File: config.mk
export PLATFORM = ihp-sg13g2
export DESIGN_NAME = host_specific_top_tx_to_host
export DESIGN_NICKNAME = d
export VERILOG_FILES = /design/src/rtl/host_specific_top_tx_to_host.sv
export SDC_FILE = /design/constraint.sdc
export NUM_CORES = 1
export LEC_CHECK = 0
export BUFFER_PORTS_ARGS = -buffer_cell sg13g2_buf_2
export CAP_MARGIN = 10
export CORE_ASPECT_RATIO = 0.5
export CORE_MARGIN = 25
export CORE_UTILIZATION = 40
export DETAILED_ROUTE_END_ITERATION = 8
export PLACE_DENSITY = 0.77
export SETUP_SLACK_MARGIN = 0.15
export SYNTH_ARGS = -nofsm -noshare
export SYNTH_HDL_FRONTEND = slang
export SYNTH_SLANG_ARGS = --single-unit
File: constraint.sdc
create_clock -name clk -period 2.3 [get_ports clk]
set_input_delay 0.345 -clock clk [delete_from_list [all_inputs] [get_ports clk]]
set_output_delay 0.345 -clock clk [all_outputs]
set_load 0.02 [all_outputs]
File: src/rtl/host_specific_top_tx_to_host.sv
// Radio-to-host return path: checks the framing of one received BLE packet, optionally
// removes the one-time pad, then streams a 5-byte UART frame over a valid/ready byte handshake.
module host_specific_top_tx_to_host #(
  parameter logic [15:0] OTP_KEY        = 16'hA5C3,
  parameter int          TIMEOUT_CYCLES = 64
) (
  input  logic         clk,
  input  logic         reset,
  input  logic [143:0] packet_in,
  input  logic         packet_valid,
  input  logic         encrypt_decrypt_passthrough,
  output logic         packet_ready,
  output logic [7:0]   tx_byte,
  output logic         tx_valid,
  input  logic         tx_ready,
  output logic         done,
  output logic         error
);

  typedef enum logic [1:0] {
    S_IDLE    = 2'd0,
    S_CHECK   = 2'd1,
    S_DECRYPT = 2'd2,
    S_SEND    = 2'd3
  } state_t;

  localparam int            TW      = $clog2(TIMEOUT_CYCLES + 1);
  localparam logic [TW-1:0] TO_LAST = TW'(TIMEOUT_CYCLES - 1);

  state_t        r_state, w_next_state;
  logic [15:0]   r_sync, r_payload, r_data;
  logic [3:0]    r_cmd;
  logic [7:0]    r_check;
  logic          r_pt;
  logic [2:0]    r_idx;
  logic [TW-1:0] r_timeout;
  logic          r_packet_ready, r_tx_valid, r_done, r_error;
  logic [7:0]    r_tx_byte;

  logic          w_xfer, w_frame_ok, w_timeout, w_last;
  logic [15:0]   w_data;
  logic [7:0]    w_tx_byte_n;
  logic          w_error_n;
  logic          w_unused;

  assign w_unused = ^{packet_in[123:120], packet_in[95:0]};

  function automatic logic [7:0] frame_byte(input logic [2:0] idx, input logic [3:0] cmd,
                                            input logic [15:0] data);
    case (idx)
      3'd0:    frame_byte = 8'h7E;
      3'd1:    frame_byte = {4'h0, cmd};
      3'd2:    frame_byte = data[15:8];
      3'd3:    frame_byte = data[7:0];
      3'd4:    frame_byte = {4'h0, cmd} ^ data[15:8] ^ data[7:0];
      default: frame_byte = 8'h00;
    endcase
  endfunction

  assign w_xfer     = (r_state == S_SEND) && r_tx_valid && tx_ready;
  assign w_last     = (r_idx == 3'd4);
  assign w_timeout  = (r_state == S_SEND) && !tx_ready && (r_timeout == TO_LAST);
  assign w_frame_ok = (r_sync == 16'hD391) && ((r_cmd == 4'h1) || (r_cmd == 4'h2)) &&
                      (r_check == (r_payload[15:8] ^ r_payload[7:0] ^ {r_cmd, 4'h0}));
  // Ack payloads and passthrough packets bypass the pad.
  assign w_data     = ((r_cmd == 4'h1) && !r_pt) ? (r_payload ^ OTP_KEY) : r_payload;

  always_ff @(posedge clk or posedge reset) begin
    if (reset) r_state <= S_IDLE;
    else       r_state <= w_next_state;
  end

  always_comb begin
    w_next_state = S_IDLE;
    case (r_state)
      S_IDLE:    w_next_state = packet_valid ? S_CHECK : S_IDLE;
      S_CHECK:   w_next_state = w_frame_ok ? S_DECRYPT : S_IDLE;
      S_DECRYPT: w_next_state = S_SEND;
      S_SEND: begin
        if (w_timeout)            w_next_state = S_IDLE;
        else if (w_xfer && w_last) w_next_state = S_IDLE;
        else                      w_next_state = S_SEND;
      end
      default:   w_next_state = S_IDLE;
    endcase
  end

  // Outputs are registered, so compute the values they take in the next cycle.
  always_comb begin
    w_tx_byte_n = 8'h00;
    if (r_state == S_DECRYPT) begin
      w_tx_byte_n = 8'h7E;
    end else if ((r_state == S_SEND) && (w_next_state == S_SEND)) begin
      w_tx_byte_n = w_xfer ? frame_byte(3'(r_idx + 3'd1), r_cmd, r_data) : r_tx_byte;
    end else begin
      w_tx_byte_n = 8'h00;
    end
    w_error_n = r_error;
    case (r_state)
      S_IDLE:    w_error_n = packet_valid ? 1'b0 : r_error;
      S_CHECK:   w_error_n = w_frame_ok ? r_error : 1'b1;
      S_DECRYPT: w_error_n = r_error;
      S_SEND:    w_error_n = w_timeout ? 1'b1 : r_error;
      default:   w_error_n = 1'b1;
    endcase
  end

  always_ff @(posedge clk or posedge reset) begin
    if (reset) begin
      r_packet_ready <= 1'b0;
      r_tx_valid     <= 1'b0;
      r_tx_byte      <= 8'h00;
      r_done         <= 1'b0;
      r_error        <= 1'b0;
    end else begin
      r_packet_ready <= (w_next_state == S_IDLE);
      r_tx_valid     <= (w_next_state == S_SEND);
      r_tx_byte      <= w_tx_byte_n;
      r_done         <= w_xfer && w_last;
      r_error        <= w_error_n;
    end
  end

  always_ff @(posedge clk or posedge reset) begin
    if (reset) begin
      r_sync    <= 16'h0000;
      r_cmd     <= 4'h0;
      r_payload <= 16'h0000;
      r_check   <= 8'h00;
      r_pt      <= 1'b0;
      r_data    <= 16'h0000;
      r_idx     <= 3'd0;
      r_timeout <= '0;
    end else begin
      if ((r_state == S_IDLE) && packet_valid) begin
        r_sync    <= packet_in[143:128];
        r_cmd     <= packet_in[127:124];
        r_payload <= packet_in[119:104];
        r_check   <= packet_in[103:96];
        r_pt      <= encrypt_decrypt_passthrough;
      end
      if (r_state == S_DECRYPT) begin
        r_data    <= w_data;
        r_idx     <= 3'd0;
        r_timeout <= '0;
      end else if (r_state == S_SEND) begin
        if (w_xfer) begin
          r_idx     <= 3'(r_idx + 3'd1);
          r_timeout <= '0;
        end else if (!tx_ready) begin
          r_timeout <= TW'(r_timeout + 1'b1);
        end
      end
    end
  end

  assign packet_ready = r_packet_ready;
  assign tx_valid     = r_tx_valid;
  assign tx_byte      = r_tx_byte;
  assign done         = r_done;
  assign error        = r_error;

endmodule

; ---- Word-level counts from Yosys, hierarchy flattened
; Cells that the tools add are included.
[totals]
inputBits = 149
output_inout_bits = 12
elab_cells = 83
romBits = 0
reg_bits = 85
mem_count = 0
ram_bits = 0
latch_bits = 0
[op_classes]
bitwise_logic = 6
n_eq_ne = 19
n_addsub = 2
n_reduce_logical = 21
n_shift = 0
div = 0
multipliers = 0
n_lt_le_gt_ge = 0
mux = 21
[ops]
columns = operator, count
row1 = $pmux W8 S5, 1
row2 = $mux W7, 4
row3 = $mux W8, 3
row4 = $xor A8 B8 Y8, 3
row5 = $eq A16 B16 Y1 const B, 1
row6 = $mux W16, 1
row7 = $logic_and A1 B1 Y1, 10
row8 = $mux W3, 3
row9 = $eq A8 B8 Y1, 1
row10 = $not A8 Y8, 1
row11 = $pmux W2 S4, 1
row12 = $xor A4 B8 Y8, 1
row13 = $add A7 B1 Y7 const B, 1
row14 = $eq A7 B6 Y1 const B, 1
row15 = $eq A2 B2 Y1 const B, 3
row16 = $eq A3 B2 Y1 const B, 2
row17 = $eq A3 B3 Y1 const B, 2
row18 = $mux W2, 3
row19 = $ne A2 B2 Y1 const B, 3
row20 = $eq A4 B1 Y1 const B, 1
row21 = $eq A4 B2 Y1 const B, 1
row22 = $logic_not A2 Y1, 2
row23 = $mux W1, 4
row24 = $reduce_and A2 Y1, 2
row25 = 12 further kinds, 14

; ---- Depth between registers and ports, before layout
; Gate-level depths: netlist of run 1.
[logic_depth]
ltp_word = 11
mapped_depth = 8
depth_no_buf = 5

; ---- Worst setup path after synthesis of run 1
; OpenSTA, ideal clock, no wires.
[synth_path]
path_type = input to register
startpoint = input port tx_ready
endpoint = register r_tx_byte[6] (netlist: tx_byte[6])
setup_time_ns = 0.128
stages = 7
setup_slack_ns = 1.091
path_buffers = 2
arrival_ns = 1.080
required_ns = 2.172
path_cell_list = nand2b_1 -> or4_1 -> and4_1 -> buf_4 -> nand3b_1 -> buf_4 -> o21ai_1
[synth_via]
elab_chain_cells = 9
word_cells_on_any_way = 13
cone_classes = eq/ne: 2 / mux: 5 / reduce/logical: 6
[synth_lines]
columns = item, line
row1 = from (decl), 15  ; input logic tx_ready,
row2 = $logic_and A1 B1 Y1 or $logic_not A1 Y1 (tied branches), n/a
row3 = $logic_and A1 B1 Y1 (on tied branches), "81, 62"
row4 = $mux W2 or $logic_and A1 B1 Y1 (tied branches), "81, 62"
row5 = $mux W2, 80  ; if (w_timeout) w_next_state = S_IDLE;
row6 = $pmux W2 S4, 75  ; case (r_state)
row7 = $eq A2 B2 Y1, 93  ; end else if ((r_state == S_SEND) && (w_next_state == S_SEND)) begin
row8 = $logic_and A1 B1 Y1, 93
row9 = $mux W8, 93
row10 = $mux W8, 91  ; if (r_state == S_DECRYPT) begin
row11 = to (signal assigned), 118  ; r_tx_byte <= w_tx_byte_n;
row12 = to (decl), 38  ; logic [7:0] r_tx_byte;
; Several ways; a longest one is shown, not always the timed one.
; A chain may end at the register's enable or synchronous reset.

; ---- Worst setup path in the final report of run 1
[layout_path]
startpoint = register r_state[1]
endpoint = register r_tx_byte[1] (netlist: tx_byte[1])
[layout_via]
elab_chain_cells = 11
word_cells_on_any_way = 17
cone_classes = eq/ne: 5 / mux: 5 / reduce/logical: 7
[layout_lines]
columns = item, line
row1 = from (decl), 30  ; state_t r_state, w_next_state;
row2 = from (signal assigned), 70  ; else r_state <= w_next_state;
row3 = $eq A2 B2 Y1, n/a
row4 = $logic_and A1 B1 Y1 (2 in series), 60  ; assign w_xfer = (r_state == S_SEND) && r_tx_valid && tx_ready;
row5 = $logic_and A1 B1 Y1, 81  ; else if (w_xfer && w_last) w_next_state = S_IDLE;
row6 = $mux W2, 81
row7 = $mux W2, 80
row8 = $pmux W2 S4, 75
row9 = $eq A2 B2 Y1, 93
row10 = $logic_and A1 B1 Y1, 93
row11 = $mux W8, 93
row12 = $mux W8, 91
; Several ways; a longest one is shown, not always the timed one.

==> results of run 1 <==
==> layout make-up <==
cell class,instances,share of cell area [%]
multi-input combinational,263,34.48
inverter,14,0.8468
clock inverter,11,0.6653
sequential,85,46.27
clock buffer,17,8.327
timing repair buffer,98,9.415
==> registers in the layout, summed over array words and instances, names as in the netlist, 2 cells and up <==
name and cells:
r_sync 16, r_payload 16, r_state 2, r_check 8, r_cmd 4, r_data 16
r_idx 3, r_timeout 7, tx_byte 8
==> worst reg2reg max path, stage delays in order (launching register included) <==
cell and delay [ns]:
dfrbpq_1 0.21, buf_1 0.13, buf_1 0.14, nand4_1 0.08, buf_1 0.17, nor4_2 0.08
o21ai_1 0.15, nand3b_1 0.30, o21ai_1 0.16
==> through the flow <==
| step | instance area [um2] | hold WS, ns |
|---|---|---|
| after floorplan | 7548 | 0.2625 |
| after global placement | 8190 | 0.2744 |
| after detailed placement | 8190 | 0.2761 |
| after CTS | 8999 | 0.2190 |
| after global routing | 8999 | 0.2195 |
| final | 8999 | 0.2260 |
==> synth_stat cells, drive strengths merged <==
| cell type | instances |
|---|---|
| dfrbpq | 85 |
| mux2 | 57 |
| o21ai | 40 |
| nand2 | 33 |
| buf | 20 |
| xnor2 | 20 |
| nor2b | 18 |
| nor2 | 15 |
| a21oi | 14 |
| inv | 14 |
| xor2 | 14 |
| nand3 | 10 |
| nand2b | 8 |
| nand4 | 6 |
| a22oi | 5 |
| nor4 | 5 |
| a221oi | 4 |
| a21o | 3 |
| nor3 | 3 |
| and2 | 2 |
| and3 | 2 |
| nand3b | 2 |
| and4 | 1 |
| or4 | 1 |
==> power groups by stage <==
stage / Combinational, uW / Sequential, uW / Clock (uW)
floorplan: 1300 / 3200 / 0
global placement: 1580 / 3280 / 0
detailed placement: 1620 / 3300 / 0
CTS: 1650 / 3280 / 1540
global route: 1830 / 3350 / 1610
finish: 1640 / 3270 / 1520
==> metal layers <==
metal	track usage (%)	wire, um
Metal5	0	0
Metal3	7.886	5655
Metal2	13.87	7721
Metal4	0	166
==> cell families after synthesis <==
family	count (synthesis)	synth area share, %
multiplexers	57	13.70
AND/OR/NAND/NOR	106	12.38
AO/OA/AOI/OAI	66	8.483
flip-flops	85	55.17
XOR/XNOR	34	6.539
buffers and inverters	34	3.726
==> worst paths after layout <==
path                                          end  depth (start not counted)              startpoint  slack, ns
setup / recovery           tx_byte[1]$_DFFE_PP0P_                          8    r_state[1]$_DFF_PP0_       0.75
hold / removal              r_sync[6]$_DFFE_PP0P_                          3          packet_in[134]       0.23
setup reg to reg           tx_byte[1]$_DFFE_PP0P_                          8    r_state[1]$_DFF_PP0_       0.75
hold reg to reg            tx_byte[2]$_DFFE_PP0P_                          2  tx_byte[2]$_DFFE_PP0P_       0.28
max in group asynchronous  r_sync[14]$_DFFE_PP0P_                          5                   reset       1.30
min in group asynchronous      tx_valid$_DFF_PP0_                          2                   reset       0.41
==> flow_summary.yaml, run 1 <==
status:
  status: "complete, but fails checks"
  failed_checks: "max-fanout violations"
cells_and_area:
  drive_gt1_share_pct: 17.42
  nets: 628
  multiInputGateArea_um2: 3103
  n_antenna_cell: 0
  layout_commonest_cell: "dfrbpq_1"
  final_util_pct: 49.23
  seqCellArea_um2: 4164
  area_delta_synth_final_pct: 19.23
  instances_no_fill: 488
  layout_common_cells: "dfrbpq_1 (85), buf_2 (63), mux2_1 (57)"
  fillCellCount: 985
yosys:
  syn_inst: 382
  synth-seq-cells: 85
  netlist_area_um2: 7548
  yosys_warnings: 1
  avgSynthCellArea_um2: 19.76
  synth_top_area_share_pct: 55.17
  ys_seq_area_share_pct: 55.17
  yosysTopAreaCell: "dfrbpq_1"
  synth_area_leaders: "dfrbpq_1 (55%), mux2_1 (14%), o21ai_1 (4.8%)"
  yosysUniqueCellTypes: 29
  syn-num-nets: 531
placement:
  place_hpwl_mm: 10.57
  globalplace.congestion: 0.4572
  port_buffers: 60
  dp.cells: 460
  dp_worst_setup_slack_ns: 0.7369
die:
  core_um2: 18280
  die_h_um: 147.1
  taps: 0
  io_pins: 161
  rows: 25
  die_width_um: 244.3
  start_util_pct: 41.29
  die_area_um2: 35940
clock_tree:
  tritoncts: "done"
  cts.sink_count: 85
  cts.clk_slew.worst_paths_ns: 0.03
  h-tree-depth: 4
  postCtsSetupRepairBufs: 0
  clockBufferDepth: 2
  clk_latency_ns: 0.29
  cts_inserted_buffers: 17
  clockRootBuffer: "buf_8"
  postCtsHoldBufs: 0
  post_cts_resized: 0
hold_path:
  hp-class: "in -> reg"
drt:
  wl_mm: 13.54
  routed_via_density: 5.992
  drtIter0Drc: 250
  num_vias: 2924
  firstDrtPassIters: 4
  drc_errors: 0
  ant_nets: 0
  wl_per_cell_um: 27.75
timing:
  worst_slew_pin_slew_ns: 0.5037
  period_needed_ns: 1.554
  clock_skew_ns: 0.009220
  slew_violations: 0
  finalSetupViolations: 0
  fmax_ghz: 0.6434
  setup_ws_ns: 0.7459
  drv_fanout: 1
  slew_headroom_pct: 79.91
  setup_tns_ns: 0
  fin_crit_sh_pct: 67.57
  hold_violations: 0
  rsz0062_at_grt: "false"
pwr:
  switching_share_pct: 24.93
  p_total_uw: 6431
  clkPwrFrac_pct: 23.6
  combPwrFrac_pct: 25.5
  seq_power_share_pct: 50.9
  peakVddDrop_v: 0.008368
  switchingPower_uw: 1603
  intPower_uw: 4827
  p_per_area_nw_per_um2: 714.6
  power.leakage_uw: 0.6502
global_route:
  overflow: 0
  grt_usage_pct: 5.278
  grt_pass1_vias: 3164
  grt_pass1_wl_mm: 21.70
  grt_max_degree: 17
  antenna_found_initial: 0
setup_path:
  crit_chain: "buf_1, buf_1, nand4_1, buf_1, nor4_2, o21ai_1, nand3b_1, o21ai_1"
  cp-end-kind: "flop"
  crit_required_ns: 2.45
  path_max_fanout: 8
  cpMostUsedCell: "buf_1"
  arrival_ns: 1.70
  critPathBufInv: 3
  slowest_delay_ns: 0.30
  worst-setup-path-type: "reg -> reg"
  slowest_stage: "nand3b_1"
  path_delay_family: "simple AND/OR/NAND/NOR gates"
  crit_path_start_kind: "flop"
flow_run:
  maxCapViolCount: 0
Note: power is estimated with default switching activity, not from simulation.
==> inputs of run 2 (changes only) <==
==> constraint.sdc (replaced) <==
create_clock -name clk -period 1.45 [get_ports clk]
set_input_delay 0.2175 -clock clk [delete_from_list [all_inputs] [get_ports clk]]
set_output_delay 0.2175 -clock clk [all_outputs]
set_load 0.02 [all_outputs]
==> run 2 against run 1 <==
- the flow still finishes with violations (max-fanout violations)
- routed wire length up 2.2%
- first-iteration DRC count up 16%
- global-route usage up 0.059 points
- count of clock-buffer cells in the layout unchanged
- design area up 1.4%
- sequential share of layout area down 0.65 points
- cell count up 2.3%
- clock skew up 0.0040 ns
- largest power group unchanged
- total power up 60%
==> flow_summary.yaml, run 2 (synthesis results as in run 1) <==
hold_path:
  hp-class: "in -> reg"
  hold_depth: 3
  hp-start: "packet_in[134]"
  hold_end: "r_sync[6]$_DFFE_PP0P_"
drt:
  num_vias: 3052
  topRoutingLayerUsed: "Metal4"
  firstDrtPassIters: 4
  wl_metal4_um: 309
  wl_per_cell_um: 27.73
  routed_via_density: 6.116
  wl_metal2_mm: 7.730
  ant_nets: 0
  drtIter0Drc: 289
  drc_errors: 0
  wl_mm: 13.84
  metal3_length_mm: 5.797
timing:
  worst_slew_pin_slew_ns: 0.3447
  slew_violations: 0
  slew_headroom_pct: 86.25
  finalSetupViolations: 0
  rsz0062_at_grt: "false"
  fmax_ghz: 0.8154
  hold_violations: 0
  clock_skew_ns: 0.01321
  period_needed_ns: 1.226
  drv_fanout: 1
  setup_tns_ns: 0
  fin_crit_sh_pct: 84.58
global_route:
  grt_usage_pct: 5.337
  grt_pass1_wl_mm: 21.84
  overflow: 0
  grt_max_degree: 17
  antenna_found_initial: 0
  grt_pass1_vias: 3268
cells_and_area:
  fillCellCount: 983
  drive_gt1_share_pct: 18.84
  instances_no_fill: 499
  layout_commonest_cell: "dfrbpq_1"
  area_delta_synth_final_pct: 20.94
  layout_common_cells: "dfrbpq_1 (85), buf_2 (69), mux2_1 (57)"
  top_regs: "r_data: 16 flops, r_payload: 16 flops, r_sync: 16 flops"
  n_antenna_cell: 0
  nets: 639
clock_tree:
  clockRootBuffer: "buf_8"
  cts_inserted_buffers: 17
  tritoncts: "done"
  cts.sink_count: 85
  cts.clk_slew.worst_paths_ns: 0.03
  clockBufferDepth: 2
  h-tree-depth: 4
  clk_latency_ns: 0.30
setup_path:
  slowest_stage: "dfrbpq_1"
  ff2ff_setup_slack_ns: 0.22
  crit_required_ns: 1.62
  rr_startpoint: "r_cmd[1]$_DFFE_PP0P_"
  arrival_ns: 1.40
  worst-setup-path-type: "reg -> reg"
  slowest_delay_ns: 0.31
  crit_path_start_kind: "flop"
  reg2reg_to: "packet_ready$_DFF_PP0_"
  critPathBufInv: 0
  crit_chain: "xor2_1, nand4_1, nor4_2, nand3_1, and3_1"
  path_delay_family: "simple AND/OR/NAND/NOR gates"
  path_max_fanout: 6
  r2r_cells: 5
  cp-end-kind: "flop"
placement:
  globalplace.congestion: 0.4631
  place_hpwl_mm: 10.64
  port_buffers: 60
  dp.cells: 469
die:
  io_pins: 161
  start_util_pct: 41.29
  die_h_um: 147.1
  taps: 0
  rows: 25
  core_um2: 18280
  die_area_um2: 35940
  die_width_um: 244.3
pwr:
  switchingPower_uw: 2578
  clkPwrFrac_pct: 23.3
  intPower_uw: 7717
  combPwrFrac_pct: 26.0
  p_per_area_nw_per_um2: 1128
  seq_power_share_pct: 50.7
  power.leakage_uw: 0.6428
  peakVddDrop_v: 0.01801
  switching_share_pct: 25.04
flow_run:
  maxCapViolCount: 0
status:
  failed_checks: "max-fanout violations"
  status: "complete, but fails checks"
## run 2: worst max-delay path by stage
stage,startpoint,endpoint,depth (start not counted)
after CTS,r_cmd[1]$_DFFE_PP0P_,packet_ready$_DFF_PP0_,5
final,r_cmd[1]$_DFFE_PP0P_,packet_ready$_DFF_PP0_,5
after global placement,r_cmd[1]$_DFFE_PP0P_,packet_ready$_DFF_PP0_,5
after floorplan,reset,done$_DFF_PP0_,1
after detailed placement,tx_ready,tx_byte[4]$_DFFE_PP0P_,6
after global routing,r_state[0]$_DFF_PP0_,r_timeout[3]$_DFFE_PP0P_,7
## run 2: final cells by class
class | instances | area (um2) | share of cell area (%)
Multi-Input combinational cell | 263 | 3114 | 34.11
Inverter | 14 | 78.02 | 0.8547
Sequential cell | 85 | 4164 | 45.62
Clock buffer | 17 | 749.3 | 8.209
Clock inverter | 11 | 59.88 | 0.6559
Timing Repair Buffer | 109 | 963.4 | 10.55
## run 2: worst reg2reg max path, stage by stage, from the launching register on
cell and delay (ns):
dfrbpq_1 0.31, xor2_1 0.17, nand4_1 0.16, nor4_2 0.21
nand3_1 0.16, and3_1 0.12
## run 2: power by group through the flow
stage | Clock, uW | Combinational (uW) | Sequential, uW
after floorplan | 0 | 2070 | 5070
after global placement | 0 | 2550 | 5220
after detailed placement | 0 | 2600 | 5260
after CTS | 2430 | 2640 | 5230
after global routing | 2550 | 2960 | 5340
final | 2400 | 2670 | 5220
## run 2: stage by stage
step | hold WS [ns] | utilization [%] | power (uW) | setup WS, ns | instance area [um2]
2_1_floorplan | 0.2625 | - | 7140 | 0.2838 | 7550
3_3_place_gp | 0.2742 | 45.31 | 7762 | 0.1674 | 8283
3_5_place_dp | 0.2756 | 45.31 | 7853 | 0.1646 | 8283
4_1_cts | 0.06648 | 49.74 | 10300 | 0.1580 | 9092
5_1_grt | 0.08488 | 49.94 | 10850 | 0.1227 | 9128
6_report | 0.08447 | 49.94 | 10300 | 0.2235 | 9128
## run 2: timing repair
| item | 4_1_cts | 5_1_grt |
|---|---|---|
| setup endpoints to repair | 0 | 12 |
| setup buffers | 0 | 2 |
| resized for setup | 0 | 2 |
| hold buffers | 0 | 0 |
## run 2: metal layers
| metal | up-vias | track usage, % |
|---|---|---|
| Metal4 | 0 | 0 |
| Metal5 | - | 0 |
| Metal2 | 1378 | 13.55 |
| Metal1 | 1622 | - |
| Metal3 | 52 | 8.346 |
==> inputs of run 3 (changes only) <==
--- a/config.mk
+++ b/config.mk
@@ -5,6 +5,7 @@
 export SDC_FILE = /design/constraint.sdc
 export NUM_CORES = 1
 export LEC_CHECK = 0
+export ABC_AREA = 1
 export BUFFER_PORTS_ARGS = -buffer_cell sg13g2_buf_2
 export CAP_MARGIN = 10
 export CORE_ASPECT_RATIO = 0.5
==> constraint.sdc (replaced) <==
create_clock -name clk -period 1.2 [get_ports clk]
set_input_delay 0.18 -clock clk [delete_from_list [all_inputs] [get_ports clk]]
set_output_delay 0.18 -clock clk [all_outputs]
set_load 0.02 [all_outputs]
==> run 3 against run 2 <==
- the flow still finishes with violations (max-fanout violations)
- cell count up 32%
- utilization grew 2.1 points
- synthesized cell count is 30% higher
- area after synthesis increased by 5.6%
- worst setup slack lost 0.15 ns
- register-to-register slack worse by 0.15 ns
- design area rose by 12%
- hold slack got worse by 0.022 ns
- critical path type unchanged
- critical endpoint is now error$_DFFE_PP0P_
==> flow_summary.yaml, run 3 <==
timing:
  drv_fanout: 1
  period_needed_ns: 1.123
  rsz0062_at_grt: "true"
  fmax_ghz: 0.8907
  setup_ws_ns: 0.07729
  slew_headroom_pct: 88.94
  slew_violations: 0
  finalSetupViolations: 0
  worst_slew_pin_slew_ns: 0.2772
  fin_crit_sh_pct: 93.56
  setup_tns_ns: 0
  clock_skew_ns: 0.005406
  hold_violations: 0
status:
  failed_checks: "max-fanout violations"
  status: "complete, but fails checks"
cells_and_area:
  n_antenna_cell: 0
  nets: 799
  layout_commonest_cell: "nand2_1"
  area_delta_synth_final_pct: 27.85
  layout_common_cells: "nand2_1 (80), buf_2 (78), dfrbpq_1 (76)"
  drive_gt1_share_pct: 26.71
  top_regs: "r_data: 16 flops, r_payload: 16 flops, r_sync: 16 flops"
drt:
  num_vias: 3755
  drtIter0Drc: 245
  wl_per_cell_um: 24.31
  ant_nets: 0
  firstDrtPassIters: 4
  wl_mm: 16.02
  routed_via_density: 5.698
  drc_errors: 0
setup_path:
  arrival_ns: 1.30
  crit_required_ns: 1.37
  rr_startpoint: "r_timeout[0]$_DFFE_PP0P_"
  ff2ff_setup_slack_ns: 0.08
  reg2reg_to: "error$_DFFE_PP0P_"
  crit_path_start_kind: "flop"
  r2r_cells: 10
  cp-end-kind: "flop"
  worst-setup-path-type: "reg -> reg"
  path_max_fanout: 3
yosys:
  synth_top_area_share_pct: 52.22
  yosys.cell_count.top_type: "nand2_1"
  netlist_area_um2: 7974
  yosysUniqueCellTypes: 27
  ys_seq_area_share_pct: 52.22
  synth_area_leaders: "dfrbpq_1 (52%), nand2_1 (8.6%), mux2_1 (6.8%)"
  syn-num-nets: 646
  synthFlopType: "dfrbpq_1"
  yosys-top-cells-count: "nand2_1 (94), dfrbpq_1 (85), nor2_1 (51)"
  yosysTopAreaCell: "dfrbpq_1"
  yosys_warnings: 1
  avgSynthCellArea_um2: 16.04
  syn_inst: 497
  synth-seq-cells: 85
clock_tree:
  clk_latency_ns: 0.29
  h-tree-depth: 4
  cts_inserted_buffers: 17
  clockRootBuffer: "buf_8"
  cts.sink_count: 85
  cts.clk_slew.worst_paths_ns: 0.03
  clockBufferDepth: 2
  tritoncts: "done"
global_route:
  grt_use_metal3_pct: 8.607
  grt_pass1_wl_mm: 24.78
  grt_max_degree: 17
  grtUsagemetal4_pct: 0
  top_usage_layer: "Metal2"
  grt_usage_pct: 5.771
  grt_pass1_vias: 3804
  antenna_found_initial: 0
  overflow: 0
  use_metal2_pct: 15.29
pwr:
  intPower_uw: 9761
  switching_share_pct: 28.70
  switchingPower_uw: 3929
  peakVddDrop_v: 0.04484
  combPwrFrac_pct: 32.8
  p_per_area_nw_per_um2: 1343
  clkPwrFrac_pct: 21.4
  seq_power_share_pct: 45.9
  power.leakage_uw: 0.6648
die:
  die_width_um: 249.7
  taps: 0
  start_util_pct: 40.73
  io_pins: 161
  core_um2: 19580
  rows: 26
  die_h_um: 149.8
  die_area_um2: 37410
hold_path:
  hp-class: "in -> reg"
  hold_end: "r_payload[2]$_DFFE_PP0P_"
  hold_depth: 3
  hp-start: "packet_in[106]"
flow_run:
  maxCapViolCount: 0
placement:
  place_hpwl_mm: 11.93
  dp_worst_setup_slack_ns: 0.02460
  globalplace.congestion: 0.4885
  port_buffers: 60
## run 3: final cells by class
class,instances,area [um2]
Clock buffer,17,749.3
Clock inverter,11,59.88
Fill cell,1069,9382
Inverter,49,293.9
Multi-Input combinational cell,346,3502
Sequential cell,85,4180
Timing Repair Buffer,151,1410
## run 3: kinds of logic (layout without fill, tap and decap cells)
kind of cell / after synthesis / in the layout / synth area share (%)
simple gates: 220 / 220 / 22.55
flops: 85 / 85 / 52.22
compound gates: 68 / 68 / 8.051
buf+inv: 66 / 228 / 5.256
mux: 30 / 30 / 6.826
xor+xnor: 28 / 28 / 5.097
## run 3: layer usage
layer / vias up / routed length, um
Metal4: 2 / 502
Metal3: 95 / 6682
Metal5: - / 4
Metal1: 1985 / -
Metal2: 1673 / 8833
## run 3: power groups by stage
stage / Combinational, uW / Sequential [uW] / Clock (uW)
6_report: 4480 / 6280 / 2930
5_1_grt: 4980 / 6410 / 3080
4_1_cts: 4250 / 6280 / 2970
3_5_place_dp: 3830 / 6300 / 0
3_3_place_gp: 3750 / 6250 / 0
2_1_floorplan: 2890 / 6110 / 0
## run 3: worst max-delay path, cell delays in order, from the launching register on
cell	delay, ns
dfrbpq_2	0.18
nand3_1	0.12
nor3_2	0.11
nand3_1	0.11
nand2_2	0.06
nand2_2	0.07
buf_1	0.09
nor2_2	0.05
nand2_1	0.10
nand2_1	0.06
nand2_1	0.06
## run 3: worst max-delay path by stage
stage | startpoint | end | slack [ns] | cells past startpoint
2_1_floorplan | r_state[0]$_DFF_PP0_ | tx_byte[1]$_DFFE_PP0P_ | 0.15 | 10
3_3_place_gp | r_state[0]$_DFF_PP0_ | tx_byte[5]$_DFFE_PP0P_ | 0.03 | 10
3_5_place_dp | r_state[0]$_DFF_PP0_ | r_timeout[1]$_DFFE_PP0P_ | 0.02 | 10
4_1_cts | r_state[0]$_DFF_PP0_ | tx_byte[5]$_DFFE_PP0P_ | 0.12 | 10
5_1_grt | r_timeout[1]$_DFFE_PP0P_ | error$_DFFE_PP0P_ | -0.02 | 10
6_report | r_timeout[0]$_DFFE_PP0P_ | error$_DFFE_PP0P_ | 0.08 | 10
## run 3: stage by stage
stage / area [um2] / instances / total power [uW] / util [%] / hold WS, ns
floorplan: 7980 / 497 / 9002 / - / 0.2775
global placement: 8858 / 592 / 9996 / 45.25 / 0.2860
detailed placement: 8858 / 592 / 10140 / 45.25 / 0.2904
CTS: 10040 / 654 / 13490 / 51.27 / 0.04770
global route: 10200 / 659 / 14460 / 52.08 / 0.04121
finish: 10200 / 659 / 13690 / 52.08 / 0.06292
## run 3: timing repair
action,CTS,global route
pin swaps,21,11
setup buffers,34,5
hold buffers,0,0
gates resized for setup,29,31
endpoints found under the setup margin,73,65
